===== src/rtl/hazard_forward_unit.sv =====
// hazard_forward_unit: operand-forward selects, hazard stalls, branch flushes and a saturating stall counter.
// Define HAZARD_FWD_EN for the forwarding build; leave it undefined for the forwarding-free build.
module hazard_forward_unit #(
    parameter int REG_AW = 5,
    parameter int CNT_W  = 16
) (
    input  logic              clk,
    input  logic              rst_n,
    input  logic [REG_AW-1:0] Rs1D,
    input  logic [REG_AW-1:0] Rs2D,
    input  logic [REG_AW-1:0] RdD,
    input  logic              RegWriteD,
    input  logic              LoadD,
    input  logic              PCSrcE,
    output logic [1:0]        ForwardAE,
    output logic [1:0]        ForwardBE,
    output logic              StallF,
    output logic              StallD,
    output logic              FlushD,
    output logic              FlushE,
    output logic [CNT_W-1:0]  StallCount
);

    typedef logic [REG_AW-1:0] reg_t;

    reg_t             rs1_e_q, rs1_e_d;
    reg_t             rs2_e_q, rs2_e_d;
    reg_t             rd_e_q, rd_e_d;
    logic             reg_write_e_q, reg_write_e_d;
    logic             load_e_q, load_e_d;
    reg_t             rd_m_q, rd_m_d;
    logic             reg_write_m_q, reg_write_m_d;
    reg_t             rd_w_q, rd_w_d;
    logic             reg_write_w_q, reg_write_w_d;
    logic [CNT_W-1:0] stall_count_q, stall_count_d;

    logic [1:0] fwd_a;
    logic [1:0] fwd_b;
    logic       hazard;
    logic       stall;
    logic       flush_e;

    // x0 is hard-wired, so a write to it never creates a dependency
    function automatic logic match(input reg_t a, input reg_t b);
        return (a == b) && (b != '0);
    endfunction

`ifdef HAZARD_FWD_EN
    // Newest producer wins: M before W
    function automatic logic [1:0] fwd_sel(
        input reg_t rs,
        input reg_t rd_m,
        input logic we_m,
        input reg_t rd_w,
        input logic we_w
    );
        if (we_m && match(rs, rd_m)) return 2'b10;
        if (we_w && match(rs, rd_w)) return 2'b01;
        return 2'b00;
    endfunction
`else
    logic unused_sb;
    assign unused_sb = ^{rs1_e_q, rs2_e_q, load_e_q, rd_w_q, reg_write_w_q};
`endif

    // Forward selects and hazard detection from the scoreboard
    always_comb begin
        fwd_a  = 2'b00;
        fwd_b  = 2'b00;
        hazard = 1'b0;
`ifdef HAZARD_FWD_EN
        fwd_a  = fwd_sel(rs1_e_q, rd_m_q, reg_write_m_q, rd_w_q, reg_write_w_q);
        fwd_b  = fwd_sel(rs2_e_q, rd_m_q, reg_write_m_q, rd_w_q, reg_write_w_q);
        hazard = load_e_q && reg_write_e_q &&
                 (match(Rs1D, rd_e_q) || match(Rs2D, rd_e_q));
`else
        hazard = (reg_write_e_q &&
                  (match(Rs1D, rd_e_q) || match(Rs2D, rd_e_q))) ||
                 (reg_write_m_q &&
                  (match(Rs1D, rd_m_q) || match(Rs2D, rd_m_q)));
`endif
        stall   = hazard && !PCSrcE;
        flush_e = hazard || PCSrcE;
    end

    // Next scoreboard state: E takes decode or a bubble, M and W always advance
    always_comb begin
        rs1_e_d       = flush_e ? '0 : Rs1D;
        rs2_e_d       = flush_e ? '0 : Rs2D;
        rd_e_d        = flush_e ? '0 : RdD;
        reg_write_e_d = flush_e ? 1'b0 : RegWriteD;
        load_e_d      = flush_e ? 1'b0 : LoadD;
        rd_m_d        = rd_e_q;
        reg_write_m_d = reg_write_e_q;
        rd_w_d        = rd_m_q;
        reg_write_w_d = reg_write_m_q;
        stall_count_d = stall_count_q;
        if (stall && (stall_count_q != '1))
            stall_count_d = stall_count_q + {{(CNT_W-1){1'b0}}, 1'b1};
    end

    // Scoreboard and counter registers
    always_ff @(posedge clk or negedge rst_n) begin
        if (!rst_n) begin
            rs1_e_q       <= '0;
            rs2_e_q       <= '0;
            rd_e_q        <= '0;
            reg_write_e_q <= 1'b0;
            load_e_q      <= 1'b0;
            rd_m_q        <= '0;
            reg_write_m_q <= 1'b0;
            rd_w_q        <= '0;
            reg_write_w_q <= 1'b0;
            stall_count_q <= '0;
        end else begin
            rs1_e_q       <= rs1_e_d;
            rs2_e_q       <= rs2_e_d;
            rd_e_q        <= rd_e_d;
            reg_write_e_q <= reg_write_e_d;
            load_e_q      <= load_e_d;
            rd_m_q        <= rd_m_d;
            reg_write_m_q <= reg_write_m_d;
            rd_w_q        <= rd_w_d;
            reg_write_w_q <= reg_write_w_d;
            stall_count_q <= stall_count_d;
        end
    end

    // Outputs are held low while reset is asserted
    assign ForwardAE  = rst_n ? fwd_a : 2'b00;
    assign ForwardBE  = rst_n ? fwd_b : 2'b00;
    assign StallF     = rst_n & stall;
    assign StallD     = rst_n & stall;
    assign FlushD     = rst_n & PCSrcE;
    assign FlushE     = rst_n & flush_e;
    assign StallCount = rst_n ? stall_count_q : '0;

endmodule

===== config.mk =====
export PLATFORM = ihp-sg13g2
export DESIGN_NAME = hazard_forward_unit
export DESIGN_NICKNAME = d
export VERILOG_FILES = /design/src/rtl/hazard_forward_unit.sv
export SDC_FILE = /design/constraint.sdc
export NUM_CORES = 1
export LEC_CHECK = 0
export BUFFER_PORTS_ARGS = -buffer_cell sg13g2_buf_2
export CAP_MARGIN = 30
export CORE_ASPECT_RATIO = 1.25
export CORE_UTILIZATION = 35
export CTS_CLUSTER_DIAMETER = 120
export DETAILED_ROUTE_END_ITERATION = 10
export PLACE_DENSITY = 0.55
export SYNTH_ARGS = -nofsm -noshare
export SYNTH_HDL_FRONTEND = slang
export SYNTH_SLANG_ARGS = --single-unit

===== constraint.sdc =====
create_clock -name clk -period 2.4 [get_ports clk]
set_input_delay 0.48 -clock clk [delete_from_list [all_inputs] [get_ports clk]]
set_output_delay 0.48 -clock clk [all_outputs]
set_load 0.02 [all_outputs]

# Word-level counts from Yosys, hierarchy flattened

Cells that the tools add are included.

Bitwise operators: 3
$add $sub $neg: 1
Equality and inequality tests: 5
Mux-type cells: 3
Reduce and logical (&&, ||, !) cells: 15

Operators with widths:

| cell                  | count |
|---|---|
| $eq 5x5->1            | 4 |
| $add 16x1->16 const B | 1 |
| $mux 16               | 1 |
| $ne 16x16->1 const B  | 1 |
| $reduce_bool 5->1     | 2 |
| $logic_and 1x1->1     | 8 |
| $mux 5                | 1 |
| $logic_or 1x1->1      | 4 |
| $and 1x1->1           | 3 |
| $logic_not 1->1       | 1 |
| $mux 1                | 1 |

Logic and storage cells: 32
Input port bits: 20
Flip-flop bits (word level): 28
Output and inout port bits: 24

# Depth between registers and ports, before layout

Gate-level depths: netlist of the first run.

Word-level depth: 7
Depth in mapped cells: 7

# Worst setup path after synthesis of the first run

OpenSTA, ideal clock, no wires.

Path type: input to output
Start: input port Rs2D[1]
End: output port StallF
Arrival time: 1412 ps
Required time: 1920 ps
Slack: 508 ps
Stages: 7
Buffers on the path: 1
Cells stage by stage: xor2_1 > nor3_1 > a22oi_1 > nor2_1 > nor2_1 > nor3_1 > buf_1

Longest elaborated chain between the ends: 7

Ends and longest elaborated chain:

| element                              | line   | RTL |
|---|---|---|
| start: declaration                   | 10     | `input logic [REG_AW-1:0] Rs2D,` |
| $eq 5x5->1                           | 45     | `return (a == b) && (b != '0);` |
| $logic_and 1x1->1                    | 45     |  |
| $logic_or 1x1->1 (on tied branches)  | 78, 80 |  |
| $logic_and 1x1->1 (on tied branches) | 77, 79 |  |
| $logic_or 1x1->1 (*)                 | 78     | `(match(Rs1D, rd_e_q) \|\| match(Rs2D, rd_e_q))) \|\|` |
| $logic_and 1x1->1 (*)                | 82     | `stall = hazard && !PCSrcE;` |
| $and 1x1->1 (*)                      | --     |  |
| end: declaration                     | 17     | `output logic StallF,` |

Every way passes the cells marked *; elsewhere a longest branch is shown, timed or not.

# Final worst setup path of the first run

Start: input port Rs2D[3]
End: output port StallD

Longest elaborated chain between the ends: 7

Ends and longest elaborated chain:

| element                              | line   | RTL |
|---|---|---|
| $eq 5x5->1                           | 45     |  |
| $logic_and 1x1->1                    | 45     |  |
| $logic_or 1x1->1 (on tied branches)  | 78, 80 |  |
| $logic_and 1x1->1 (on tied branches) | 77, 79 |  |
| $logic_or 1x1->1 (*)                 | 78     |  |
| $logic_and 1x1->1 (*)                | 82     |  |
| $and 1x1->1 (*)                      | 133    | `assign StallD = rst_n & stall;` |
| end: declaration                     | 18     | `output logic StallD,` |

Marked as above.

==> results of run 1 <==
[placed cells by master, fill, tap and decap left out]
master | Yosys | routed
nand2_1 | 7 | 7
inv_1 | 2 | 2
mux2_1 | 2 | 2
nand4_1 | 3 | 3
nand2b_1 | 1 | 1
and4_1 | 3 | 3
a21o_1 | 1 | 1
a21oi_1 | 7 | 7
tielo | 1 | 4
nor3_2 | 1 | 1
a22oi_1 | 2 | 2
xnor2_1 | 6 | 6
dfrbpq_1 | 28 | 28
o21ai_1 | 7 | 7
nand2b_2 | 2 | 2
and2_1 | 25 | 25
buf_4 | 0 | 5
buf_2 | 0 | 38
nor2_1 | 11 | 11
nor4_2 | 2 | 2
and4_2 | 1 | 1
nor4_1 | 4 | 4
or4_1 | 2 | 2
or2_1 | 1 | 1
buf_1 | 8 | 7
nand3_1 | 2 | 2
nor3_1 | 5 | 5
xor2_1 | 27 | 27
[stage by stage]
step	util (%)	power, mW
global placement	40.6	0.789
floorplan	-	0.749
CTS	41.5	0.962
global route	41.5	0.989
finish	41.5	0.954
detailed placement	40.6	0.793
[area by class of cell]
| cell class | instances | area share (%) |
|---|---|---|
| clock buffers | 5 | 2.23 |
| inverters | 2 | 0.335 |
| multi-input cells | 122 | 42.2 |
| flip-flops and latches | 28 | 42.2 |
| tie cells | 4 | 0.893 |
| repair buffers | 45 | 12.2 |
[worst max-delay path: stages]
cell	delay, ps
buf_2	70
xor2_1	100
nor3_1	170
a22oi_1	210
nor2_1	140
nor2_1	60
nor3_1	140
buf_2	150
[power by group through the flow]
stage          sequential [mW]  combinational (mW)  clock (mW)
6_report                 0.689              0.0956       0.170
5_1_grt                  0.691               0.105       0.193
4_1_cts                  0.689              0.0960       0.177
3_5_place_dp             0.698              0.0956           0
3_3_place_gp             0.696              0.0933           0
2_1_floorplan            0.690              0.0595           0
[worst paths after layout]
| kind | slack, ps | cells after the start | startpoint | to |
|---|---|---|---|---|
| min in group asynchronous | 490 | 1 | rst_n | stall_count_q[12] |
| worst min register to register | 220 | 0 | reg_write_e_q | reg_write_m_q |
| max in group asynchronous | 1250 | 4 | rst_n | rd_m_q[3] |
| worst max register to register | 1070 | 6 | rd_m_q[3] | stall_count_q[13] |
| worst min-delay path | 220 | 0 | reg_write_e_q | reg_write_m_q |
| worst max-delay path | 390 | 8 | Rs2D[3] | StallD |
[cell usage after synthesis]
cell type / count / area (um^2)
nor3_2: 1 / 16.3
inv_1: 2 / 10.9
nor4_2: 2 / 43.5
mux2_1: 2 / 36.3
nor2_1: 11 / 79.8
and4_2: 1 / 16.3
nor4_1: 4 / 43.5
and2_1: 25 / 227
nand2b_1: 1 / 9.07
xnor2_1: 6 / 87.1
nor3_1: 5 / 45.4
a22oi_1: 2 / 21.7
or4_1: 2 / 29.0
nand4_1: 3 / 32.7
buf_1: 8 / 58.1
or2_1: 1 / 9.07
nand2_1: 7 / 50.8
dfrbpq_1: 28 / 1370
a21o_1: 1 / 12.7
nand3_1: 2 / 18.1
nand2b_2: 2 / 29.0
tielo: 1 / 7.26
o21ai_1: 7 / 63.5
xor2_1: 27 / 392
and4_1: 3 / 43.5
a21oi_1: 7 / 63.5
[registers in the layout (all words and copies together), names as in the netlist]
signal / count
stall_count_q: 16
reg_write_e_q: 1
rd_m_q: 5
reg_write_m_q: 1
rd_e_q: 5
[logic make-up (layout without fill, tap and decap cells)]
family / count (synthesis) / in the layout / synth area share [%]
AO/OA/AOI/OAI: 17 / 17 / 5.73
XOR/XNOR: 33 / 33 / 17.0
buffers and inverters: 10 / 52 / 2.45
flip-flops: 28 / 28 / 48.7
multiplexers: 2 / 2 / 1.29
other: 1 / 4 / 0.258
AND/OR/NAND/NOR: 70 / 70 / 24.6
[routing by layer]
metal,routed length [um],part of all wire (%)
Metal5,0,0
Metal4,48,0.92
Metal3,2100,40
Metal2,3080,59
==> flow_summary.ini, run 1 <==
[outcome]
status = finished, final reports clean

[route]
drt_iter0_markers = 82
routed_via_density = 5.99
dr.pass1.iters = 4
wl_per_cell_um = 25.4
wirelength_um = 5230
drtAntennaViolNets = 0
drc_errors = 0
vias = 1234

[sta]
setup_viol_count_final = 0
holdWs_ps = 217
worst_pin_slew_ps = 260
relSlewSlack_pct = 89.6
finalCriticalPeriod_ps = 2010
skew_ps = 5.09
drv_slew = 0
hold_viol_final = 0
rsz0062_at_grt = no
drv_fanout = 0
tns_ps = 0
finalCritPeriodShare_pct = 83.8
fin_ws_ps = 389
fmax_mhz = 497

[power]
switching_power_uw = 165
seqPwrFrac_pct = 72.2
swShare_pct = 17.3
p_leak_nw = 299
cellPowerDensity_mw_per_mm2 = 294
p_int_uw = 789
combPwrFrac_pct = 10.0
p_clk_share_pct = 17.8
irDropWorstVdd_mv = 1.09

[final_layout]
multi_input_area_mm2 = 0.00137
area_growth_syn_to_layout_pct = 15.3
antenna-diode-count = 0
layout.area.seq_mm2 = 0.00137
final_layout_size_suffix_gt1_share_pct = 23.8
num-nets-final = 228
fillers = 499
stdcell_area_mm2 = 0.00325
stdcell_count = 206

[grt]
grt_max_degree = 9
track_usage_pct = 4.70
antenna_found_initial = 0
grt_first_pass_wirelength_um = 8050
grt_pass1_vias = 1219
metal2_usage_pct = 13.5
grtUsagemetal3_pct = 6.48
grt.busiest_layer = Metal2
grtUsagemetal4_pct = 0
grt.overflow.total = 0

[yosys]
ys_ff_latch = 28
synthesis.area_mm2 = 0.00282
synth_cells = 161
synth.distinct_cells = 26
yosysWarnings = 1
avgSynthCellArea_um2 = 17.5
yosysSeqAreaShare_pct = 48.7

[critical_path]
arrival_ps = 1530
critPathRequiredTime_ps = 1920
path_class = input port to output pin
worstPathMaxFanout = 4
cp-start-kind = input port
end_kind = output pin

[placed_design]
place_area_mm2 = 0.00318
dp_hpwl_um = 4220
place_congestion = 0.501
numPortBuffers = 38
post-place-cells = 201
preCtsSetupSlack_ps = 360

[clock_tree]
postCtsSetupBuffers = 0
clock_latency_ps = 190
htree_levels = 2
cts_tree = built
cts_made_buffers = 5
clkTransAtPathRegs_ps = 50
cts_resized = 0
clock_sinks = 28
cts_root_buf = buf_4
clk_path_buf_depth = 2
cts_hold_buf = 0

[die]
die_area_mm2 = 0.0156
die_h_um = 135
rows = 26
fp.coreArea_mm2 = 0.00783
die_w_um = 115
num_io_pins = 44
initial_core_util_pct = 36.0
tapCellCount = 0

[run]
drv_cap = 0

[worst_hold_path]
hold_path_class = flip-flop to flip-flop
No activity file was read; power rests on OpenSTA's default activity.
==> run 2: changes to the inputs <==
--- a/config.mk
+++ b/config.mk
@@ -11,7 +11,7 @@
 export CORE_UTILIZATION = 35
 export CTS_CLUSTER_DIAMETER = 120
 export DETAILED_ROUTE_END_ITERATION = 10
-export PLACE_DENSITY = 0.55
+export PLACE_DENSITY = 0.57
 export SYNTH_ARGS = -nofsm -noshare
 export SYNTH_HDL_FRONTEND = slang
 export SYNTH_SLANG_ARGS = --single-unit
==> constraint.sdc (replaced) <==
create_clock -name clk -period 1.6 [get_ports clk]
set_input_delay 0.32 -clock clk [delete_from_list [all_inputs] [get_ports clk]]
set_output_delay 0.32 -clock clk [all_outputs]
set_load 0.02 [all_outputs]
==> run 2 against run 1 <==
Worst setup slack got worse by 250 ps. Final cell count increased by 2.9%. Worst hold slack got worse by 11 ps. Sequential cell count unchanged. Critical path depth decreased by 1. Clock skew about the same. Count of clock-buffer cells in the layout unchanged. Sequential share of layout area decreased by 0.83 points. Clock power increased by 49%. Critical path type is now flip-flop to output pin. Via count decreased by 6.3%. Sequential power increased by 49%. First-iteration DRC count decreased by 28%.
==> flow_summary.ini, run 2 (synthesis gave the netlist of run 1 again) <==
[critical_path]
reg2reg_depth = 7
rr_startpoint = rd_e_q[0]
path_class = flip-flop to output pin
critPathRequiredTime_ps = 1280
r2r_end = stall_count_q[13]
worstPathMaxFanout = 4
arrival_ps = 1140
cp-start-kind = flip-flop
end_kind = output pin
r2r_setup_slack_ps = 290

[power]
swShare_pct = 17.0
seqPwrFrac_pct = 72.1
irDropWorstVdd_mv = 2.06
switching_power_uw = 243
p_clk_share_pct = 17.8
combPwrFrac_pct = 10.1
p_int_mw = 1.19
cellPowerDensity_mw_per_mm2 = 432
p_leak_nw = 298

[sta]
finalCritPeriodShare_pct = 91.3
rsz0062_at_grt = no
finalCriticalPeriod_ps = 1460
drv_fanout = 0
drv_slew = 0
tns_ps = 0
setup_viol_count_final = 0
fmax_mhz = 684
relSlewSlack_pct = 90.3
hold_viol_final = 0
holdWs_ps = 206
skew_ps = 4.79
worst_pin_slew_ps = 242

[route]
drtAntennaViolNets = 0
drt_iter0_markers = 59
vias = 1156
routed_via_density = 5.45
dr.pass1.iters = 4
wirelength_um = 4760
drc_errors = 0
wl_per_cell_um = 22.5

[final_layout]
largest_reg_flops = 16
final_cell_mix = buf_2, dfrbpq_1, xor2_1, and2_1
regMostFlops = stall_count_q
final_common_cell = buf_2
antenna-diode-count = 0
area_growth_syn_to_layout_pct = 17.6
num-nets-final = 234
largestRegisters = stall_count_q (16), rd_e_q (5), rd_m_q (5)
final_layout_size_suffix_gt1_share_pct = 26.4
fillers = 490

[die]
initial_core_util_pct = 36.0
rows = 26
die_h_um = 135
die_area_mm2 = 0.0156
tapCellCount = 0
fp.coreArea_mm2 = 0.00783
num_io_pins = 44
die_w_um = 115

[worst_hold_path]
min_to = reg_write_m_q
min_from = reg_write_e_q
hold_depth = 0
hold_path_class = flip-flop to flip-flop

[grt]
grt_first_pass_wirelength_um = 7620
grt.overflow.total = 0
track_usage_pct = 4.41
antenna_found_initial = 0
grt_max_degree = 9
grt_pass1_vias = 1219

[clock_tree]
clock_sinks = 28
clkTransAtPathRegs_ps = 50
htree_levels = 2
cts_tree = built
clock_latency_ps = 200
cts_made_buffers = 5
clk_path_buf_depth = 2
cts_hold_buf = 0
cts_root_buf = buf_4

[placed_design]
place_congestion = 0.488
numPortBuffers = 38
dp_hpwl_um = 3810

[run]
drv_cap = 0

[outcome]
status = finished, final reports clean
[run 2: through the flow]
step | cell area, um^2 | util (%) | setup slack [ps] | std cells | power [mW]
after global placement | 3210 | 40.9 | 89.8 | 204 | 1.19
after global routing | 3310 | 42.3 | 27.3 | 212 | 1.48
final | 3310 | 42.3 | 139 | 212 | 1.43
after detailed placement | 3210 | 40.9 | 79.2 | 204 | 1.19
after CTS | 3280 | 41.9 | 36.3 | 209 | 1.44
after floorplan | 2840 | - | 28.1 | 164 | 1.12
[run 2: cell type report]
class                   instances  area (um^2)  share of cell area, %
multi-input cells             122         1380                   41.8
flip-flops and latches         28         1370                   41.4
repair buffers                 51          446                   13.5
clock buffers                   5         72.6                   2.19
tie cells                       4         29.0                  0.876
inverters                       2         10.9                  0.328
[run 2: metal layers]
layer / track usage, % / wire length, um
Metal2: 12.4 / 2840
Metal3: 6.21 / 1910
Metal4: 0 / 19
Metal5: 0 / 0
[run 2: worst max-delay path by stage]
stage              start     end  slack [ps]  cells after the start
2_1_floorplan    Rs2D[1]  StallF          30                      7
3_3_place_gp     Rs2D[3]  StallF          90                      8
3_5_place_dp     Rs2D[3]  StallD          80                      8
4_1_cts        rd_e_q[4]  FlushE          40                      6
5_1_grt        rd_e_q[0]  StallD          30                      7
6_report       rd_e_q[0]  StallD         140                      7
[run 2: repair_timing]
item	in CTS	in global routing
setup buffers	0	3
resized for setup	0	3
setup endpoints to repair	0	3
[run 2: worst max-delay path, cell delays in order (launching register included)]
cell	delay (ps)
dfrbpq_1	220
xor2_1	120
nor3_1	130
a22oi_1	130
nor2_2	90
nor2_1	60
nor3_2	80
buf_2	120
[run 2: power by group through the flow]
stage               combinational [mW]  clock, mW  sequential (mW)
floorplan                       0.0893          0             1.03
global placement                 0.142          0             1.04
detailed placement               0.143          0             1.05
CTS                              0.143      0.264             1.03
global route                     0.161      0.286             1.04
finish                           0.145      0.254             1.03
==> run 3: changes to the inputs <==
--- a/config.mk
+++ b/config.mk
@@ -10,6 +10,7 @@
 export CORE_ASPECT_RATIO = 1.25
 export CORE_UTILIZATION = 35
 export CTS_CLUSTER_DIAMETER = 120
+export CTS_CLUSTER_SIZE = 7
 export DETAILED_ROUTE_END_ITERATION = 10
 export PLACE_DENSITY = 0.57
 export SYNTH_ARGS = -nofsm -noshare
==> constraint.sdc (replaced) <==
create_clock -name clk -period 1.6 [get_ports clk]
set_input_delay 0.48 -clock clk [delete_from_list [all_inputs] [get_ports clk]]
set_output_delay 0.48 -clock clk [all_outputs]
set_load 0.02 [all_outputs]
==> run 3 against run 2 <==
The run now ends with negative setup slack unresolved. Clock skew rose by 0.85 ps. Worst hold slack about the same. Final cell count increased by 4.7%. Clock power hardly changed. Via count grew 6.9%. Worst setup slack lost 260 ps. Critical endpoint is now FlushE. Largest cell class unchanged.
==> flow_summary.ini, run 3 (synthesis gave the netlist of run 1 again) <==
[final_layout]
fillers = 465
antenna-diode-count = 0
post-route-util_pct = 46.8
num-nets-final = 244
largest_reg_flops = 16
largestRegisters = stall_count_q (16), rd_e_q (5), rd_m_q (5)
final_cell_mix = buf_2, dfrbpq_1, xor2_1, and2_1, buf_1
area_growth_syn_to_layout_pct = 30.1
final_layout_size_suffix_gt1_share_pct = 26.6
final_common_cell = buf_2
regMostFlops = stall_count_q

[route]
wl_per_cell_um = 23.5
drt_iter0_markers = 60
drtAntennaViolNets = 0
routed_via_density = 5.57
drt-metal2-wl_um = 3070
drc_errors = 0
dr.pass1.iters = 4
dr_wl_metal3_um = 1970
wl_metal4_um = 172
wirelength_um = 5210
vias = 1236

[sta]
relSlewSlack_pct = 90.8
setup_viol_count_final = 3
holdWs_ps = 206
worst_pin_slew_ps = 231
fin_ws_ps = -122
finalCritPeriodShare_pct = 108
skew_ps = 5.64
drv_fanout = 0
drv_slew = 0
rsz0062_at_grt = yes
fmax_mhz = 581
finalCriticalPeriod_ps = 1720
hold_viol_final = 0

[grt]
grt_first_pass_wirelength_um = 8370
grt_pass1_vias = 1334
grt.overflow.total = 0
track_usage_pct = 4.89
antenna_found_initial = 0
grt_max_degree = 9

[die]
rows = 26
initial_core_util_pct = 36.0
die_h_um = 135
num_io_pins = 44
fp.coreArea_mm2 = 0.00783
die_w_um = 115
tapCellCount = 0
die_area_mm2 = 0.0156

[placed_design]
preCtsSetupSlack_ps = -182
place_congestion = 0.504
dp_hpwl_um = 4040
numPortBuffers = 38

[power]
cellPowerDensity_mw_per_mm2 = 402
p_leak_nw = 283
irDropWorstVdd_mv = 3.49

[clock_tree]
clock_sinks = 28
clkTransAtPathRegs_ps = 50
clock_latency_ps = 190
cts_hold_buf = 0
cts_root_buf = buf_4
htree_levels = 2
cts_tree = built
cts_made_buffers = 5
clk_path_buf_depth = 2

[critical_path]
critPathRequiredTime_ps = 1120
arrival_ps = 1240
rr_startpoint = rd_e_q[0]
r2r_end = rd_e_q[3]
reg2reg_depth = 11
crit_slowest_cell = xor2_1
path_class = input port to output pin
cp-start-kind = input port
end_kind = output pin
worstPathMaxFanout = 2
r2r_setup_slack_ps = 220
cp_cell_sequence = buf_8, xor2_1, nor3_2, a22oi_1, nor2_2, buf_1, nor3_2, nor2_2, buf_8
critPathMaxStageDelay_ps = 130

[worst_hold_path]
min_to = reg_write_m_q
hold_depth = 0
hold_path_class = flip-flop to flip-flop
min_from = reg_write_e_q

[run]
drv_cap = 0

[outcome]
violations = negative setup slack
status = finished, violations left
-- run 3: cell types whose count changed in the layout (fill, tap and decap cells not counted), moves of 3 or more --
cell	delta
buf_8	+7
buf_16	+4
nor3_2	+3
buf_1	+12
buf_2	-13
nor3_1	-3
-- run 3: through the flow --
step                instances  instance area, um^2  TNS (ps)  power, mW
floorplan                 164                 2860      -157       1.13
global placement          211                 3300      -586       1.19
detailed placement        211                 3300      -941       1.20
CTS                       229                 3710      -658       1.49
global route              222                 3670      -539       1.53
finish                    222                 3670      -309       1.47
-- run 3: repair_timing --
item,4_1_cts,5_1_grt
endpoints found under the setup margin,3,25
setup buffers,13,0
resized for setup,18,1
pin swaps,20,8
-- run 3: critical path, delay by kind of cell --
family | cells | cell delay, ps
AOI/OAI and AO/OA | 1 | 130
buffers and inverters | 3 | 210
and+or+nand+nor | 4 | 290
xor gates and xnor gates | 1 | 130
-- run 3: final cells by class --
class / instances / area, um^2 / area share, %
multi-input combinational: 122 / 1420 / 38.7
sequential: 28 / 1370 / 37.4
timing repair buffer: 61 / 762 / 20.8
clock buffer: 5 / 72.6 / 1.98
tie: 4 / 29.0 / 0.792
inverter: 2 / 10.9 / 0.297
-- run 3: how the worst max path moves through the flow --
stage	cells after the start	start	end
floorplan	7	Rs2D[2]	StallF
global placement	8	Rs2D[3]	StallD
detailed placement	8	Rs2D[2]	StallF
CTS	9	Rs2D[1]	FlushE
global route	9	Rs1D[4]	FlushE
finish	9	Rs1D[0]	FlushE
-- run 3: report_power, final --
| group | internal (mW) | switching, mW |
|---|---|---|
| registers | 0.998 | 0.0346 |
| logic | 0.105 | 0.0798 |
| clock network | 0.116 | 0.140 |
-- run 3: routing by layer --
layer	vias to the layer above	GRT usage, %	share of wire (%)
Metal3	25	6.45	38
Metal1	682	-	-
Metal4	0	0.127	3.3
Metal2	529	14.3	59
Metal5	-	0	0
